## src/rtl/mem_stage_unit_if.sv

```systemverilog
// EX/MEM packet, data-memory handshake and MEM/WB result bundle for mem_stage_unit.
// slave = the memory stage itself; master = whoever drives packets and services memory.
interface mem_stage_unit_if #(
    parameter int ADDR_W = 12
);
    logic              in_valid;
    logic [75:0]       ex_mem_bus;
    logic              stall;
    logic              mem_req;
    logic              mem_we;
    logic [ADDR_W-1:0] mem_addr;
    logic [15:0]       mem_wdata;
    logic [15:0]       mem_rdata;
    logic              mem_ack;
    logic              wb_valid;
    logic              wb_en;
    logic [2:0]        wb_addr;
    logic [15:0]       wb_data;
    logic              pc_valid;
    logic [31:0]       pc_out;
    logic              flags_valid;
    logic [2:0]        flags_out;
    logic              mem_err;

    modport slave (
        input  in_valid, ex_mem_bus, mem_rdata, mem_ack,
        output stall, mem_req, mem_we, mem_addr, mem_wdata,
               wb_valid, wb_en, wb_addr, wb_data,
               pc_valid, pc_out, flags_valid, flags_out, mem_err
    );

    modport master (
        output in_valid, ex_mem_bus, mem_rdata, mem_ack,
        input  stall, mem_req, mem_we, mem_addr, mem_wdata,
               wb_valid, wb_en, wb_addr, wb_data,
               pc_valid, pc_out, flags_valid, flags_out, mem_err
    );
endinterface

```

## src/rtl/mem_stage_unit.sv

```systemverilog
// Memory stage: consumes EX/MEM packets, performs data-memory accesses (incl. PC/flag stack
// push/pop) and emits writeback/restore results. Optional ack watchdog: define MEM_TIMEOUT_EN.
module mem_stage_unit #(
    parameter int ADDR_W  = 12,
    parameter int TIMEOUT = 15
) (
    input  logic            clk,
    input  logic            rst_n,
    mem_stage_unit_if.slave bus
);
    typedef enum logic [1:0] {
        IDLE = 2'd0,
        ACC1 = 2'd1,
        ACC2 = 2'd2
    } state_t;

    localparam logic [ADDR_W-1:0] A_ONE = {{(ADDR_W-1){1'b0}}, 1'b1};

    logic [31:0]       pkt_data_s;
    logic [2:0]        pkt_wb_addr_s;
    logic              pkt_mr_s;
    logic              pkt_mw_s;
    logic              pkt_wb_s;
    logic [ADDR_W-1:0] pkt_addr_s;
    logic              pkt_jwsp_s;
    logic              pkt_spc_s;
    logic              pkt_sfl_s;
    logic [2:0]        pkt_flags_s;
    logic              pkt_unused_s;

    assign pkt_data_s    = bus.ex_mem_bus[31:0];
    assign pkt_wb_addr_s = bus.ex_mem_bus[34:32];
    assign pkt_mr_s      = bus.ex_mem_bus[35];
    assign pkt_mw_s      = bus.ex_mem_bus[36];
    assign pkt_wb_s      = bus.ex_mem_bus[37];
    assign pkt_addr_s    = bus.ex_mem_bus[38 +: ADDR_W];
    assign pkt_jwsp_s    = bus.ex_mem_bus[70];
    assign pkt_spc_s     = bus.ex_mem_bus[71];
    assign pkt_sfl_s     = bus.ex_mem_bus[72];
    assign pkt_flags_s   = bus.ex_mem_bus[75:73];
    assign pkt_unused_s  = ^bus.ex_mem_bus[69:38+ADDR_W];

    state_t            state_q, state_d;
    logic              mem_req_q, mem_req_d;
    logic              mem_we_q, mem_we_d;
    logic [ADDR_W-1:0] mem_addr_q, mem_addr_d;
    logic [15:0]       mem_wdata_q, mem_wdata_d;
    logic [15:0]       hi_word_q, hi_word_d;
    logic              two_word_q, two_word_d;
    logic              stk_flags_q, stk_flags_d;
    logic              rd_wb_en_q, rd_wb_en_d;
    logic [2:0]        pend_wb_addr_q, pend_wb_addr_d;
    logic [2:0]        pend_flags_q, pend_flags_d;
    logic              wb_valid_q, wb_valid_d;
    logic              wb_en_q, wb_en_d;
    logic [2:0]        wb_addr_q, wb_addr_d;
    logic [15:0]       wb_data_q, wb_data_d;
    logic              pc_valid_q, pc_valid_d;
    logic [31:0]       pc_out_q, pc_out_d;
    logic              flags_valid_q, flags_valid_d;
    logic [2:0]        flags_out_q, flags_out_d;
    logic              timeout_s;

`ifdef MEM_TIMEOUT_EN
    localparam int CNT_W = $clog2(TIMEOUT + 1);
    localparam logic [CNT_W-1:0] CNT_LAST = CNT_W'(TIMEOUT - 1);
    localparam logic [CNT_W-1:0] CNT_ONE  = CNT_W'(1);

    logic [CNT_W-1:0] cnt_q, cnt_d;
    logic             mem_err_q, mem_err_d;

    assign timeout_s = (state_q != IDLE) && !bus.mem_ack && (cnt_q == CNT_LAST);

    // Wait counter restarts at every sampled ack, so each access gets its own budget.
    always_comb begin
        cnt_d     = cnt_q;
        mem_err_d = mem_err_q | timeout_s;
        if ((state_q == IDLE) || bus.mem_ack) begin
            cnt_d = '0;
        end else begin
            cnt_d = cnt_q + CNT_ONE;
        end
    end

    // Watchdog registers; mem_err is sticky until reset.
    always_ff @(posedge clk or negedge rst_n) begin
        if (!rst_n) begin
            cnt_q     <= '0;
            mem_err_q <= 1'b0;
        end else begin
            cnt_q     <= cnt_d;
            mem_err_q <= mem_err_d;
        end
    end

    assign bus.mem_err = mem_err_q;
`else
    logic timeout_unused_s;

    assign timeout_s        = 1'b0;
    assign timeout_unused_s = (TIMEOUT > 0);
    assign bus.mem_err      = 1'b0;
`endif

    // Next-state and result logic; result outputs hold, strobes default low.
    always_comb begin
        state_d        = state_q;
        mem_req_d      = mem_req_q;
        mem_we_d       = mem_we_q;
        mem_addr_d     = mem_addr_q;
        mem_wdata_d    = mem_wdata_q;
        hi_word_d      = hi_word_q;
        two_word_d     = two_word_q;
        stk_flags_d    = stk_flags_q;
        rd_wb_en_d     = rd_wb_en_q;
        pend_wb_addr_d = pend_wb_addr_q;
        pend_flags_d   = pend_flags_q;
        wb_valid_d     = 1'b0;
        wb_en_d        = wb_en_q;
        wb_addr_d      = wb_addr_q;
        wb_data_d      = wb_data_q;
        pc_valid_d     = 1'b0;
        pc_out_d       = pc_out_q;
        flags_valid_d  = 1'b0;
        flags_out_d    = flags_out_q;

        case (state_q)
            IDLE: begin
                if (!bus.in_valid) begin
                    state_d = IDLE;
                end else if (!pkt_mr_s && !pkt_mw_s) begin
                    wb_valid_d = 1'b1;
                    wb_en_d    = pkt_wb_s & ~pkt_jwsp_s;
                    wb_addr_d  = pkt_wb_addr_s;
                    wb_data_d  = pkt_data_s[15:0];
                end else begin
                    state_d        = ACC1;
                    mem_req_d      = 1'b1;
                    mem_we_d       = pkt_mw_s;
                    mem_addr_d     = pkt_addr_s;
                    mem_wdata_d    = (pkt_mw_s && pkt_sfl_s && !pkt_spc_s) ?
                                     {13'b0, pkt_flags_s} : pkt_data_s[15:0];
                    hi_word_d      = pkt_data_s[31:16];
                    two_word_d     = pkt_spc_s;
                    stk_flags_d    = pkt_sfl_s;
                    rd_wb_en_d     = pkt_mr_s & ~pkt_mw_s & ~pkt_spc_s & ~pkt_sfl_s &
                                     pkt_wb_s & ~pkt_jwsp_s;
                    pend_wb_addr_d = pkt_wb_addr_s;
                    pend_flags_d   = pkt_flags_s;
                end
            end
            ACC1, ACC2: begin
                if (timeout_s) begin
                    state_d   = IDLE;
                    mem_req_d = 1'b0;
                end else if (!bus.mem_ack) begin
                    state_d = state_q;
                end else if ((state_q == ACC1) && two_word_q) begin
                    // Push grows the stack downward, pop walks back up.
                    state_d     = ACC2;
                    mem_addr_d  = mem_we_q ? (mem_addr_q - A_ONE) : (mem_addr_q + A_ONE);
                    mem_wdata_d = hi_word_q;
                    hi_word_d   = mem_we_q ? hi_word_q : bus.mem_rdata;
                end else begin
                    state_d    = IDLE;
                    mem_req_d  = 1'b0;
                    wb_valid_d = 1'b1;
                    wb_en_d    = rd_wb_en_q;
                    wb_addr_d  = pend_wb_addr_q;
                    if (mem_we_q) begin
                        wb_data_d = wb_data_q;
                    end else if (two_word_q) begin
                        pc_valid_d    = 1'b1;
                        pc_out_d      = {hi_word_q, bus.mem_rdata};
                        flags_valid_d = stk_flags_q;
                        flags_out_d   = stk_flags_q ? pend_flags_q : flags_out_q;
                    end else begin
                        wb_data_d     = bus.mem_rdata;
                        flags_valid_d = stk_flags_q;
                        flags_out_d   = stk_flags_q ? bus.mem_rdata[2:0] : flags_out_q;
                    end
                end
            end
            default: begin
                state_d   = IDLE;
                mem_req_d = 1'b0;
            end
        endcase
    end

    // State and output registers; reset abandons any access in flight.
    always_ff @(posedge clk or negedge rst_n) begin
        if (!rst_n) begin
            state_q        <= IDLE;
            mem_req_q      <= 1'b0;
            mem_we_q       <= 1'b0;
            mem_addr_q     <= '0;
            mem_wdata_q    <= 16'h0000;
            hi_word_q      <= 16'h0000;
            two_word_q     <= 1'b0;
            stk_flags_q    <= 1'b0;
            rd_wb_en_q     <= 1'b0;
            pend_wb_addr_q <= 3'd0;
            pend_flags_q   <= 3'd0;
            wb_valid_q     <= 1'b0;
            wb_en_q        <= 1'b0;
            wb_addr_q      <= 3'd0;
            wb_data_q      <= 16'h0000;
            pc_valid_q     <= 1'b0;
            pc_out_q       <= 32'h0000_0000;
            flags_valid_q  <= 1'b0;
            flags_out_q    <= 3'd0;
        end else begin
            state_q        <= state_d;
            mem_req_q      <= mem_req_d;
            mem_we_q       <= mem_we_d;
            mem_addr_q     <= mem_addr_d;
            mem_wdata_q    <= mem_wdata_d;
            hi_word_q      <= hi_word_d;
            two_word_q     <= two_word_d;
            stk_flags_q    <= stk_flags_d;
            rd_wb_en_q     <= rd_wb_en_d;
            pend_wb_addr_q <= pend_wb_addr_d;
            pend_flags_q   <= pend_flags_d;
            wb_valid_q     <= wb_valid_d;
            wb_en_q        <= wb_en_d;
            wb_addr_q      <= wb_addr_d;
            wb_data_q      <= wb_data_d;
            pc_valid_q     <= pc_valid_d;
            pc_out_q       <= pc_out_d;
            flags_valid_q  <= flags_valid_d;
            flags_out_q    <= flags_out_d;
        end
    end

    assign bus.stall       = (state_q != IDLE);
    assign bus.mem_req     = mem_req_q;
    assign bus.mem_we      = mem_we_q;
    assign bus.mem_addr    = mem_addr_q;
    assign bus.mem_wdata   = mem_wdata_q;
    assign bus.wb_valid    = wb_valid_q;
    assign bus.wb_en       = wb_en_q;
    assign bus.wb_addr     = wb_addr_q;
    assign bus.wb_data     = wb_data_q;
    assign bus.pc_valid    = pc_valid_q;
    assign bus.pc_out      = pc_out_q;
    assign bus.flags_valid = flags_valid_q;
    assign bus.flags_out   = flags_out_q;
endmodule

```

## src/flat_wrapper.sv

```systemverilog
// flat-port wrapper written by rule: the top's interface ports become plain ports
module mem_stage_unit_flat 
#(
    parameter int ADDR_W  = 12,
    parameter int TIMEOUT = 15
)
  (clk, rst_n, bus_in_valid, bus_ex_mem_bus, bus_mem_rdata, bus_mem_ack, bus_stall, bus_mem_req, bus_mem_we, bus_mem_addr, bus_mem_wdata, bus_wb_valid, bus_wb_en, bus_wb_addr, bus_wb_data, bus_pc_valid, bus_pc_out, bus_flags_valid, bus_flags_out, bus_mem_err);
  mem_stage_unit_if #(.ADDR_W(ADDR_W)) bus_i ();
  input  logic clk;
  input  logic rst_n;
  input wire logic [$bits(bus_i.in_valid)-1:0] bus_in_valid;
  input wire logic [$bits(bus_i.ex_mem_bus)-1:0] bus_ex_mem_bus;
  input wire logic [$bits(bus_i.mem_rdata)-1:0] bus_mem_rdata;
  input wire logic [$bits(bus_i.mem_ack)-1:0] bus_mem_ack;
  output wire logic [$bits(bus_i.stall)-1:0] bus_stall;
  output wire logic [$bits(bus_i.mem_req)-1:0] bus_mem_req;
  output wire logic [$bits(bus_i.mem_we)-1:0] bus_mem_we;
  output wire logic [$bits(bus_i.mem_addr)-1:0] bus_mem_addr;
  output wire logic [$bits(bus_i.mem_wdata)-1:0] bus_mem_wdata;
  output wire logic [$bits(bus_i.wb_valid)-1:0] bus_wb_valid;
  output wire logic [$bits(bus_i.wb_en)-1:0] bus_wb_en;
  output wire logic [$bits(bus_i.wb_addr)-1:0] bus_wb_addr;
  output wire logic [$bits(bus_i.wb_data)-1:0] bus_wb_data;
  output wire logic [$bits(bus_i.pc_valid)-1:0] bus_pc_valid;
  output wire logic [$bits(bus_i.pc_out)-1:0] bus_pc_out;
  output wire logic [$bits(bus_i.flags_valid)-1:0] bus_flags_valid;
  output wire logic [$bits(bus_i.flags_out)-1:0] bus_flags_out;
  output wire logic [$bits(bus_i.mem_err)-1:0] bus_mem_err;
  assign bus_i.in_valid = bus_in_valid;
  assign bus_i.ex_mem_bus = bus_ex_mem_bus;
  assign bus_i.mem_rdata = bus_mem_rdata;
  assign bus_i.mem_ack = bus_mem_ack;
  assign bus_stall = bus_i.stall;
  assign bus_mem_req = bus_i.mem_req;
  assign bus_mem_we = bus_i.mem_we;
  assign bus_mem_addr = bus_i.mem_addr;
  assign bus_mem_wdata = bus_i.mem_wdata;
  assign bus_wb_valid = bus_i.wb_valid;
  assign bus_wb_en = bus_i.wb_en;
  assign bus_wb_addr = bus_i.wb_addr;
  assign bus_wb_data = bus_i.wb_data;
  assign bus_pc_valid = bus_i.pc_valid;
  assign bus_pc_out = bus_i.pc_out;
  assign bus_flags_valid = bus_i.flags_valid;
  assign bus_flags_out = bus_i.flags_out;
  assign bus_mem_err = bus_i.mem_err;
  mem_stage_unit #(.ADDR_W(ADDR_W), .TIMEOUT(TIMEOUT)) u_core (.clk(clk), .rst_n(rst_n), .bus(bus_i));
endmodule
```

## config.mk

```make
export PLATFORM = asap7
export DESIGN_NAME = mem_stage_unit_flat
export DESIGN_NICKNAME = d
export VERILOG_FILES = /design/src/rtl/mem_stage_unit_if.sv /design/src/rtl/mem_stage_unit.sv /design/src/flat_wrapper.sv
export SDC_FILE = /design/constraint.sdc
export NUM_CORES = 1
export LEC_CHECK = 0
export BUFFER_PORTS_ARGS = -buffer_cell BUFx2_ASAP7_75t_R
export CAP_MARGIN = 10
export CORE_MARGIN = 2
export CORE_UTILIZATION = 59
export CORNER = TC
export DETAILED_ROUTE_END_ITERATION = 10
export PLACE_DENSITY = 0.88
export SETUP_SLACK_MARGIN = 40.0
export SLEW_MARGIN = 20
export SYNTH_ARGS = -nofsm -noshare
export SYNTH_HDL_FRONTEND = slang
export SYNTH_SLANG_ARGS = --single-unit
```

## constraint.sdc

```tcl
# times in ps, capacitances in fF
create_clock -name clk -period 837 [get_ports clk]
set_clock_uncertainty 5 [all_clocks]
set_input_delay 251.1 -clock clk [delete_from_list [all_inputs] [get_ports clk]]
set_output_delay 251.1 -clock clk [all_outputs]
set_load 1 [all_outputs]
```

==> results.yml, run 1 <==
power_and_ir_drop:
  total_power_uw: 899
  max-vdd-ir-drop_mv: 2.26
  p_int_uw: 563
  p_sw_frac: 0.374
  p_clk_frac: 0.210
  combPwrFrac: 0.428
  net-switching-power_uw: 336
  power_density_mw_per_mm2: 7870
  seqPwrFrac: 0.362
  leakage_nw: 79.4
synthesis:
  synth_common_cells: "143 x INVx1, 115 x DFFASRHQNx1, 68 x NAND2x1"
  synth_top_cell_by_area: "DFFASRHQNx1"
  ys.flop_type: "DFFASRHQNx1"
  synthArstFlopShare: 1.00
  yosys-top-cells-area: "DFFASRHQNx1 47%, INVx1 6.8%, OA21x2 6.7%"
  synth_area_um2: 92.0
  yosysMostFrequentCell: "INVx1"
  synth_cells: 678
  ys_types: 42
  ys_seq_area_frac: 0.474
  syn_area_per_cell_um2: 0.136
  yosysWarningCount: 1
  ys_ff_latch: 115
  yosysTopAreaCellShare: 0.474
timing:
  timing.hold.ws_ps: 52.4
  hold_violations: 0
  fin_crit_sh: 0.681
  slew_headroom: 0.236
  rsz0062_at_grt: "no"
  fin_tns_setup_ps: 0
  max_clock_freq_mhz: 1760
  tightest_slew_ps: 244
  finalSetupViolations: 0
  layout_min_cycle_time_ps: 570
  drv_slew: 0
layout:
  diodes: 0
  fin_nets: 1033
  synthToLayoutAreaGrowth_pct: 24.2
  n_fill_cell: 818
  utilization: 0.757
  register_area_um2: 43.6
  multi_input_area_um2: 38.3
  drive_above_1_share: 0.343
detailed_routing:
  wl_m4_um: 301
  wl_mm: 2.26
  route.detailed.drc: 0
  wl_m2_um: 705
  firstDrtPassIters: 4
  vias_per_cell: 6.81
  wire_per_inst_um: 2.18
  drt-initial-drc-count: 196
  ant_nets: 0
  num_vias: 7071
  wl_m3_mm: 1.12
outcome:
  status: "completed"
worst_setup_path:
  path_depth: 2
  crit_fanout: 13
  path_cells: "INVx1 > BUFx2"
  startpoint_type: "flip-flop"
  crit_type: "flip-flop to output port"
  path_delay_family: "buffers and inverters"
  cp-end-kind: "output port"
  required_ps: 581
  cpPeakStageDelay_ps: 106
  critPathBufInv: 2
  r2r_cells: 7
  crit_slowest_cell: "DFFASRHQNx1"
  cp.arrival_ps: 314
floorplan:
  rows: 45
  dieArea_um2: 272
  ios: 186
  start_util: 0.609
  dieWidth_um: 16.5
  dieHeight_um: 16.5
  core_area_um2: 151
min_path:
  hold_path_depth: 1
  worstHoldPathType: "flip-flop to flip-flop"
place:
  dp_hpwl_mm: 1.72
  gp_congestion: 0.575
  numPortBuffers: 164
cts:
  insertion_delay_ps: 84
  postCtsHoldBufs: 0
  htree_levels: 4
  cts-buffers-inserted: 17
  cts_root_buf: "BUFx4"
  ctsResizeCount: 0
  cts_tree: "built"
  cts_sinks: 115
  cts.clk_slew.worst_paths_ps: 14
  cts.path.max_buffers: 2
  cts_setup_buffers: 0
global_route:
  grtUsageTotal: 0.100
  grt_max_degree: 79
  grt_pass1_vias: 6456
  overflow: 0
  grt_pass1_wl_mm: 3.39
run:
  max_cap_violations: 0
## final timing paths
path | slack [ps] | start | endpoint
worst max-delay path | 267 | u_core.bus.mem_we$_DFFE_PN0P_ | bus_mem_we
worst min-delay path | 52 | u_core.bus.wb_data[14]$_DFFE_PN0P_ | u_core.bus.wb_data[14]$_DFFE_PN0P_
worst max register to register | 319 | u_core.state_q[1]$_DFFE_PN0P_ | u_core.bus.wb_data[15]$_DFFE_PN0P_
worst min register to register | 52 | u_core.bus.wb_data[14]$_DFFE_PN0P_ | u_core.bus.wb_data[14]$_DFFE_PN0P_
max in group asynchronous | 568 | rst_n | u_core.bus.wb_addr[2]$_DFFE_PN0P_
min in group asynchronous | 157 | rst_n | u_core.bus.mem_wdata[9]$_DFFE_PN0P_
## kinds of logic (layout without fill, tap and decap cells)
family | count (synthesis) | count (layout) | synth area share
AO/OA/AOI/OAI | 216 | 216 | 0.259
XOR/XNOR | 3 | 3 | 0.00539
adder cells (fa/ha/maj) | 1 | 1 | 0.00222
buffers and inverters | 190 | 346 | 0.109
flip-flops | 115 | 115 | 0.474
other | 2 | 116 | 0.000951
AND/OR/NAND/NOR | 151 | 151 | 0.150
## power by group through the flow
stage | logic [mW] | clock network [mW] | registers, mW
CTS | 0.386 | 0.190 | 0.325
detailed placement | 0.385 | 0 | 0.327
floorplan | 0.318 | 0 | 0.300
global route | 0.406 | 0.195 | 0.330
finish | 0.385 | 0.189 | 0.325
global placement | 0.379 | 0 | 0.325
## area by class of cell
cell class,count,area share
Sequential cell,115,0.382
Multi-Input combinational cell,371,0.335
Timing Repair Buffer,169,0.113
Inverter,146,0.0565
Tie cell,116,0.0444
Clock buffer,26,0.0428
Tap cell,90,0.0230
Clock inverter,5,0.00370
## layer usage
metal	part of all wire	vias to the layer above	GRT usage
M7	0	-	0
M6	0	0	0
M5	0.061	0	0.0380
M4	0.13	106	0.0514
M3	0.49	571	0.204
M2	0.31	3795	0.197
M1	-	2599	-
## state kept, by name, summed over array words and instances (netlist names)
signal                  cells
u_core.bus.mem_we           1
u_core.pend_wb_addr_q       3
u_core.two_word_q           1
u_core.bus.mem_req          1
u_core.bus.wb_data         16
u_core.bus.pc_valid         1
u_core.bus.mem_addr        12
u_core.bus.pc_out          32
u_core.bus.wb_addr          3
u_core.bus.flags_out        3
u_core.bus.wb_en            1
u_core.stk_flags_q          1
u_core.bus.wb_valid         1
u_core.rd_wb_en_q           1
u_core.pend_flags_q         3
u_core.state_q              2
u_core.hi_word_q           16
u_core.bus.flags_valid      1
u_core.bus.mem_wdata       16
## metrics by stage
stage,area (µm²),std cells,setup slack (ps)
finish,114,1038,267
global route,114,1038,257
CTS,114,1036,268
detailed placement,108,1005,250
global placement,108,1005,256
floorplan,97.0,792,376
## worst register-to-register path: stages, from the launching register on
cell and delay, ps:
DFFASRHQNx1 98, INVx1 36, NAND2x1 28, NAND2x1 97, BUFx3 109, NAND2x1 50
OA211x2 53, AOI21x1 14
## layout by cell type (no fill, tap or decap), types with 2 or more instances in the layout
master | Yosys | layout
OA21x2 | 60 | 60
AOI21x1 | 24 | 24
TIEHIx1 | 1 | 115
INVx1 | 143 | 143
OAI22x1 | 4 | 4
BUFx16f | 0 | 2
AO21x1 | 51 | 51
AND4x1 | 3 | 3
BUFx3 | 9 | 4
BUFx8 | 0 | 2
INVx3 | 0 | 2
OA211x2 | 25 | 25
DFFASRHQNx1 | 115 | 115
AND5x1 | 2 | 2
OAI21x1 | 23 | 23
AO32x1 | 5 | 5
BUFx2 | 32 | 165
AND2x2 | 22 | 22
BUFx10 | 0 | 21
OR3x1 | 8 | 8
NAND2x1 | 68 | 68
AOI211x1 | 4 | 4
AND3x1 | 10 | 10
AOI22x1 | 3 | 3
OR4x1 | 8 | 8
OR2x2 | 8 | 8
AO221x1 | 13 | 13
INVx4 | 1 | 3
NOR2x1 | 15 | 15
INVx2 | 2 | 2
OR5x1 | 3 | 3
(Power assumes the default switching activity.)
==> inputs of run 2 (changes only) <==
Settings changed: CORE_UTILIZATION 59 to 49, PLACE_DENSITY 0.88 to 0.78.
Clock period 837 ps to 470 ps, I/O delays scaled along.
==> run 2 against run 1 <==
Compared with the run above:
- design area up 0.59%
- the flow now finishes with violations (max-slew violations)
- critical path depth stayed put
- critical path type unchanged
- register-to-register slack worse by 230 ps
==> results.yml, run 2 (synthesized netlist as in run 1, its figures left out) <==
detailed_routing:
  firstDrtPassIters: 4
  route.detailed.drc: 0
  ant_nets: 0
  num_vias: 7153
  vias_per_cell: 6.77
  drt-initial-drc-count: 205
  wire_per_inst_um: 2.17
  wl_mm: 2.30
min_path:
  worstHoldPathType: "flip-flop to flip-flop"
  worstHoldStart: "u_core.rd_wb_en_q$_DFFE_PN0P_"
  hold_path_depth: 1
worst_setup_path:
  startpoint_type: "flip-flop"
  rr_startpoint: "u_core.bus.mem_addr[0]$_DFFE_PN0P_"
  crit_fanout: 8
  timing.critical_path.from: "u_core.bus.mem_addr[0]$_DFFE_PN0P_"
  cp-end-kind: "output port"
  cp.arrival_ps: 238
  required_ps: 324
  r2r_cells: 8
  crit_type: "flip-flop to output port"
layout:
  largest_reg_flops: 32
  diodes: 0
  fin_nets: 1040
  final_cell_mix: "163 x BUFx2, 143 x INVx1, 115 x DFFASRHQNx1, 115 x TIEHIx1, 68 x NAND2x1"
  drive_above_1_share: 0.348
  fin_cells: 1056
  synthToLayoutAreaGrowth_pct: 24.9
  layout_commonest_cell: "BUFx2"
place:
  dp_cells: 1024
  gp_congestion: 0.589
  dp_hpwl_mm: 1.72
  numPortBuffers: 164
cts:
  cts.clk_slew.worst_paths_ps: 15
  postCtsHoldBufs: 0
  htree_levels: 4
  cts_root_buf: "BUFx4"
  ctsResizeCount: 0
  insertion_delay_ps: 86
  cts_sinks: 115
  cts-buffers-inserted: 17
  cts_setup_buffers: 0
  cts_tree: "built"
  cts.path.max_buffers: 2
floorplan:
  dieWidth_um: 17.7
  core_area_um2: 184
  dieHeight_um: 17.7
  ios: 186
  dieArea_um2: 313
  start_util: 0.501
  rows: 50
power_and_ir_drop:
  power_density_mw_per_mm2: 13900
  p_int_uw: 978
  combPwrFrac: 0.438
  max-vdd-ir-drop_mv: 4.33
  net-switching-power_uw: 616
  p_clk_frac: 0.205
  p_sw_frac: 0.386
  leakage_nw: 79.7
  seqPwrFrac: 0.357
timing:
  fin_crit_sh: 0.817
  layout_min_cycle_time_ps: 384
  finalSetupViolations: 0
  rsz0062_at_grt: "no"
  drv_slew: 46
  hold_violations: 0
  tightest_slew_ps: 368
  max_clock_freq_mhz: 2610
  slew_headroom: -0.150
  timing.hold.ws_ps: 50.5
  fin_tns_setup_ps: 0
global_route:
  grt_pass1_vias: 6321
  grtUsageTotal: 0.0875
  overflow: 0
  grt_pass1_wl_mm: 3.50
  grt_max_degree: 116
outcome:
  violations: "max-slew violations"
  status: "finished, violations left"
run:
  max_cap_violations: 0
[run 2: changes by cell type in the layout (fill, tap and decap cells not counted)]
| cell | delta |
|---|---|
| BUFx3 | +5 |
| BUFx6f | +4 |
| INVx4 | +3 |
| BUFx2 | -2 |
| CKINVDCx5p33 | +1 |
| INVx5 | +1 |
| INVx3 | -1 |
| BUFx16f | -2 |
| BUFx10 | -4 |
| INVx6 | +3 |
[run 2: final cells by class]
| class | instances | area, µm² |
|---|---|---|
| Tap cell | 100 | 2.92 |
| Clock buffer | 20 | 3.92 |
| Sequential cell | 115 | 43.6 |
| Fill cell | 1068 | 68.8 |
| Timing Repair Buffer | 176 | 13.3 |
| Clock inverter | 12 | 1.39 |
| Multi-Input combinational cell | 371 | 38.3 |
| Tie cell | 116 | 5.07 |
| Inverter | 146 | 6.46 |
[run 2: through the flow]
step | util | setup WS, ps | total power, mW | instance area (µm²)
after floorplan | - | 104 | 1.10 | 97.0
after global placement | 0.597 | 91.7 | 1.27 | 110
after detailed placement | 0.597 | 90.0 | 1.28 | 110
after CTS | 0.625 | 85.7 | 1.60 | 115
after global routing | 0.625 | 77.0 | 1.66 | 115
final | 0.625 | 86.2 | 1.59 | 115
[run 2: path summary, 6_finish.rpt]
| check | end | slack (ps) |
|---|---|---|
| min reg2reg | u_core.rd_wb_en_q$_DFFE_PN0P_ | 50 |
| max in group asynchronous | u_core.bus.wb_data[1]$_DFFE_PN0P_ | 263 |
| max | bus_mem_addr[0] | 86 |
| max reg2reg | u_core.bus.mem_addr[10]$_DFFE_PN0P_ | 91 |
| min in group asynchronous | u_core.bus.mem_addr[0]$_DFFE_PN0P_ | 68 |
| min | u_core.rd_wb_en_q$_DFFE_PN0P_ | 50 |
[run 2: power groups by stage]
stage / combinational (mW) / clock [mW] / sequential, mW
final: 0.699 / 0.327 / 0.568
after global routing: 0.740 / 0.339 / 0.577
after CTS: 0.706 / 0.329 / 0.568
after detailed placement: 0.704 / 0 / 0.573
after global placement: 0.697 / 0 / 0.570
after floorplan: 0.566 / 0 / 0.534
[run 2: worst max-delay path, stage by stage (launching register included)]
cell         delay [ps]
DFFASRHQNx1          86
INVx1                38
BUFx2                29
[run 2: routing by layer]
| metal | track usage | routed length, µm | part of all wire | vias up |
|---|---|---|---|---|
| M1 | - | - | - | 2615 |
| M2 | 0.194 | 840 | 0.37 | 3872 |
| M3 | 0.152 | 992 | 0.43 | 531 |
| M4 | 0.0373 | 264 | 0.12 | 133 |
| M5 | 0.0515 | 197 | 0.086 | 2 |
| M6 | 0 | 0 | 0 | 0 |
| M7 | 0 | 0 | 0 | - |
==> inputs of run 3 (changes only) <==
Settings changed: ABC_AREA set to 1, CORE_UTILIZATION 49 to 55, PLACE_DENSITY 0.78 to 0.83.
Clock period 470 ps to 380 ps, I/O delays scaled along.
==> run 3 against run 2 <==
Compared with the run above:
- the flow now finishes without violations
- synthesized cell count is 5.8% higher
- area after synthesis is 2.9% higher
- first-iteration DRC count is 21% lower
- sequential power is 28% higher
- register-to-register slack worse by 44 ps
- critical path depth is 1 higher
- clock-buffer cell count is 1 higher
- largest cell class unchanged
- largest power group unchanged
- combinational power is 110% higher
- design area is 4.5% higher
- global-route usage is 0.33 points higher
- worst hold slack worse by 14 ps
==> results.yml, run 3 <==
detailed_routing:
  ant_nets: 0
  wl_mm: 2.20
  drt-initial-drc-count: 161
  firstDrtPassIters: 4
  vias_per_cell: 6.48
  num_vias: 7202
  wire_per_inst_um: 1.98
  route.detailed.drc: 0
layout:
  fin_nets: 1099
  final_cell_mix: "162 x BUFx2, 141 x AO21x1, 126 x INVx1"
  largest_reg_flops: 32
  diodes: 0
  layout_commonest_cell: "BUFx2"
  synthToLayoutAreaGrowth_pct: 26.8
  drive_above_1_share: 0.278
  utilization: 0.709
synthesis:
  ys_ff_latch: 115
  ys_types: 33
  ys.flop_type: "DFFASRHQNx1"
  yosysTopAreaCellShare: 0.460
  synthArstFlopShare: 1.00
  ys_seq_area_frac: 0.460
  synth_common_cells: "142 x AO21x1, 128 x INVx1, 115 x DFFASRHQNx1"
  yosysWarningCount: 1
  yosys-top-cells-area: "DFFASRHQNx1 46%, AO21x1 13%, NOR2x1 11%"
  syn_area_per_cell_um2: 0.132
  synth_top_cell_by_area: "DFFASRHQNx1"
  synth_cells: 717
  yosysMostFrequentCell: "AO21x1"
  synth_area_um2: 94.7
worst_setup_path:
  r2r_cells: 10
  cpPeakStageDelay_ps: 76
  cp.arrival_ps: 217
  timing.critical_path.from: "u_core.state_q[0]$_DFFE_PN0P_"
  startpoint_type: "flip-flop"
  cp-end-kind: "output port"
  rr_startpoint: "u_core.state_q[0]$_DFFE_PN0P_"
  critPathBufInv: 2
  path_depth: 3
  path_cells: "AND2x4 > INVx4 > BUFx6f"
  crit_slowest_cell: "DFFASRHQNx1"
  required_ps: 261
  path_delay_family: "flip-flops"
  crit_fanout: 4
  r2r_setup_slack_ps: 46
  crit_type: "flip-flop to output port"
timing:
  fin_tns_setup_ps: 0
  drv_slew: 0
  timing.hold.ws_ps: 36.8
  tightest_slew_ps: 173
  finalSetupViolations: 0
  hold_violations: 0
  max_clock_freq_mhz: 2980
  layout_min_cycle_time_ps: 336
  slew_headroom: 0.461
  rsz0062_at_grt: "yes"
  fin_crit_sh: 0.884
floorplan:
  dieWidth_um: 17.1
  start_util: 0.559
  rows: 48
  ios: 186
  dieHeight_um: 17.1
  core_area_um2: 169
  dieArea_um2: 293
global_route:
  grt_pass1_wl_mm: 3.48
  grtUsageTotal: 0.0908
  grt_pass1_vias: 6804
  grt_max_degree: 66
  overflow: 0
cts:
  cts_root_buf: "BUFx4"
  cts_sinks: 115
  htree_levels: 4
  cts.clk_slew.worst_paths_ps: 15
  cts-buffers-inserted: 17
  insertion_delay_ps: 84
  cts_tree: "built"
  cts.path.max_buffers: 2
  postCtsHoldBufs: 0
power_and_ir_drop:
  max-vdd-ir-drop_mv: 7.40
  power_density_mw_per_mm2: 21800
  total_power_mw: 2.62
  leakage_nw: 80.1
place:
  numPortBuffers: 164
  gp_congestion: 0.571
  dp_hpwl_mm: 1.63
outcome:
  status: "completed"
min_path:
  worstHoldPathType: "primary input to async pin"
run:
  max_cap_violations: 0
==> run 3: cell types whose count changed in the layout (fill, tap and decap cells not counted), moves of 14 or more <==
cell,before,now
AND2x2,22,6
AND3x1,10,26
AO21x1,51,141
AO22x1,1,15
AOI21x1,24,10
INVx1,143,126
NAND2x1,68,25
NOR2x1,15,114
OA211x2,25,3
OA21x2,60,16
==> run 3: kinds of logic after synthesis <==
| logic type | count (synthesis) | synth area share |
|---|---|---|
| other cells | 2 | 0.000924 |
| buf+inv | 174 | 0.0962 |
| xor+xnor | 17 | 0.0288 |
| fa+ha+maj | 1 | 0.00216 |
| compound gates | 221 | 0.232 |
| flops | 115 | 0.460 |
| simple gates | 187 | 0.179 |
==> run 3: path summary, 6_finish.rpt <==
check	end
setup / recovery	bus_stall
hold / removal	u_core.pend_flags_q[0]$_DFFE_PN0P_
setup reg to reg	u_core.hi_word_q[1]$_DFFE_PN0P_
hold reg to reg	u_core.bus.mem_wdata[2]$_DFFE_PN0P_
max in group asynchronous	u_core.bus.pc_out[19]$_DFFE_PN0P_
min in group clk	u_core.pend_flags_q[1]$_DFFE_PN0P_
==> run 3: report_power, final <==
group | internal (mW) | switching (mW)
registers | 0.597 | 0.128
logic | 0.724 | 0.774
clock network | 0.234 | 0.160
==> run 3: area by class of cell <==
class | count | area (µm²)
clock buffers | 21 | 4.10
clock inverters | 11 | 0.919
fillers | 923 | 49.3
inverters | 132 | 5.92
multi-input cells | 426 | 42.0
flip-flops and latches | 115 | 43.6
well taps | 96 | 2.80
tie cells | 116 | 5.07
repair buffers | 194 | 15.7
==> run 3: layer usage <==
metal	track usage	up-vias	routed length [µm]
M1	-	2731	-
M2	0.184	3797	724
M6	0	0	0
M3	0.179	546	1050
M5	0.0374	0	128
M4	0.0452	128	300
M7	0	-	0
==> run 3: worst register-to-register path: cells and delay by family (launching register included) <==
family                 cells  stage delay [ps]
and+or+nand+nor            3               77
DFF                        1               76
AOI/OAI and AO/OA          3               58
buffers and inverters      4               99
==> run 3: metrics by stage <==
step	worst slack [ps]	cell area, µm²	std cells
global placement	26.2	113	1069
global route	35.4	120	1111
CTS	33.3	119	1104
floorplan	56.6	99.7	831
detailed placement	22.2	113	1069
finish	43.9	120	1111
==> run 3: repair_timing <==
item	CTS	global route
pin swaps	1	3
endpoints found under the hold margin	0	0
gates resized for setup	11	11
setup endpoints to repair	24	36
setup buffers	3	7
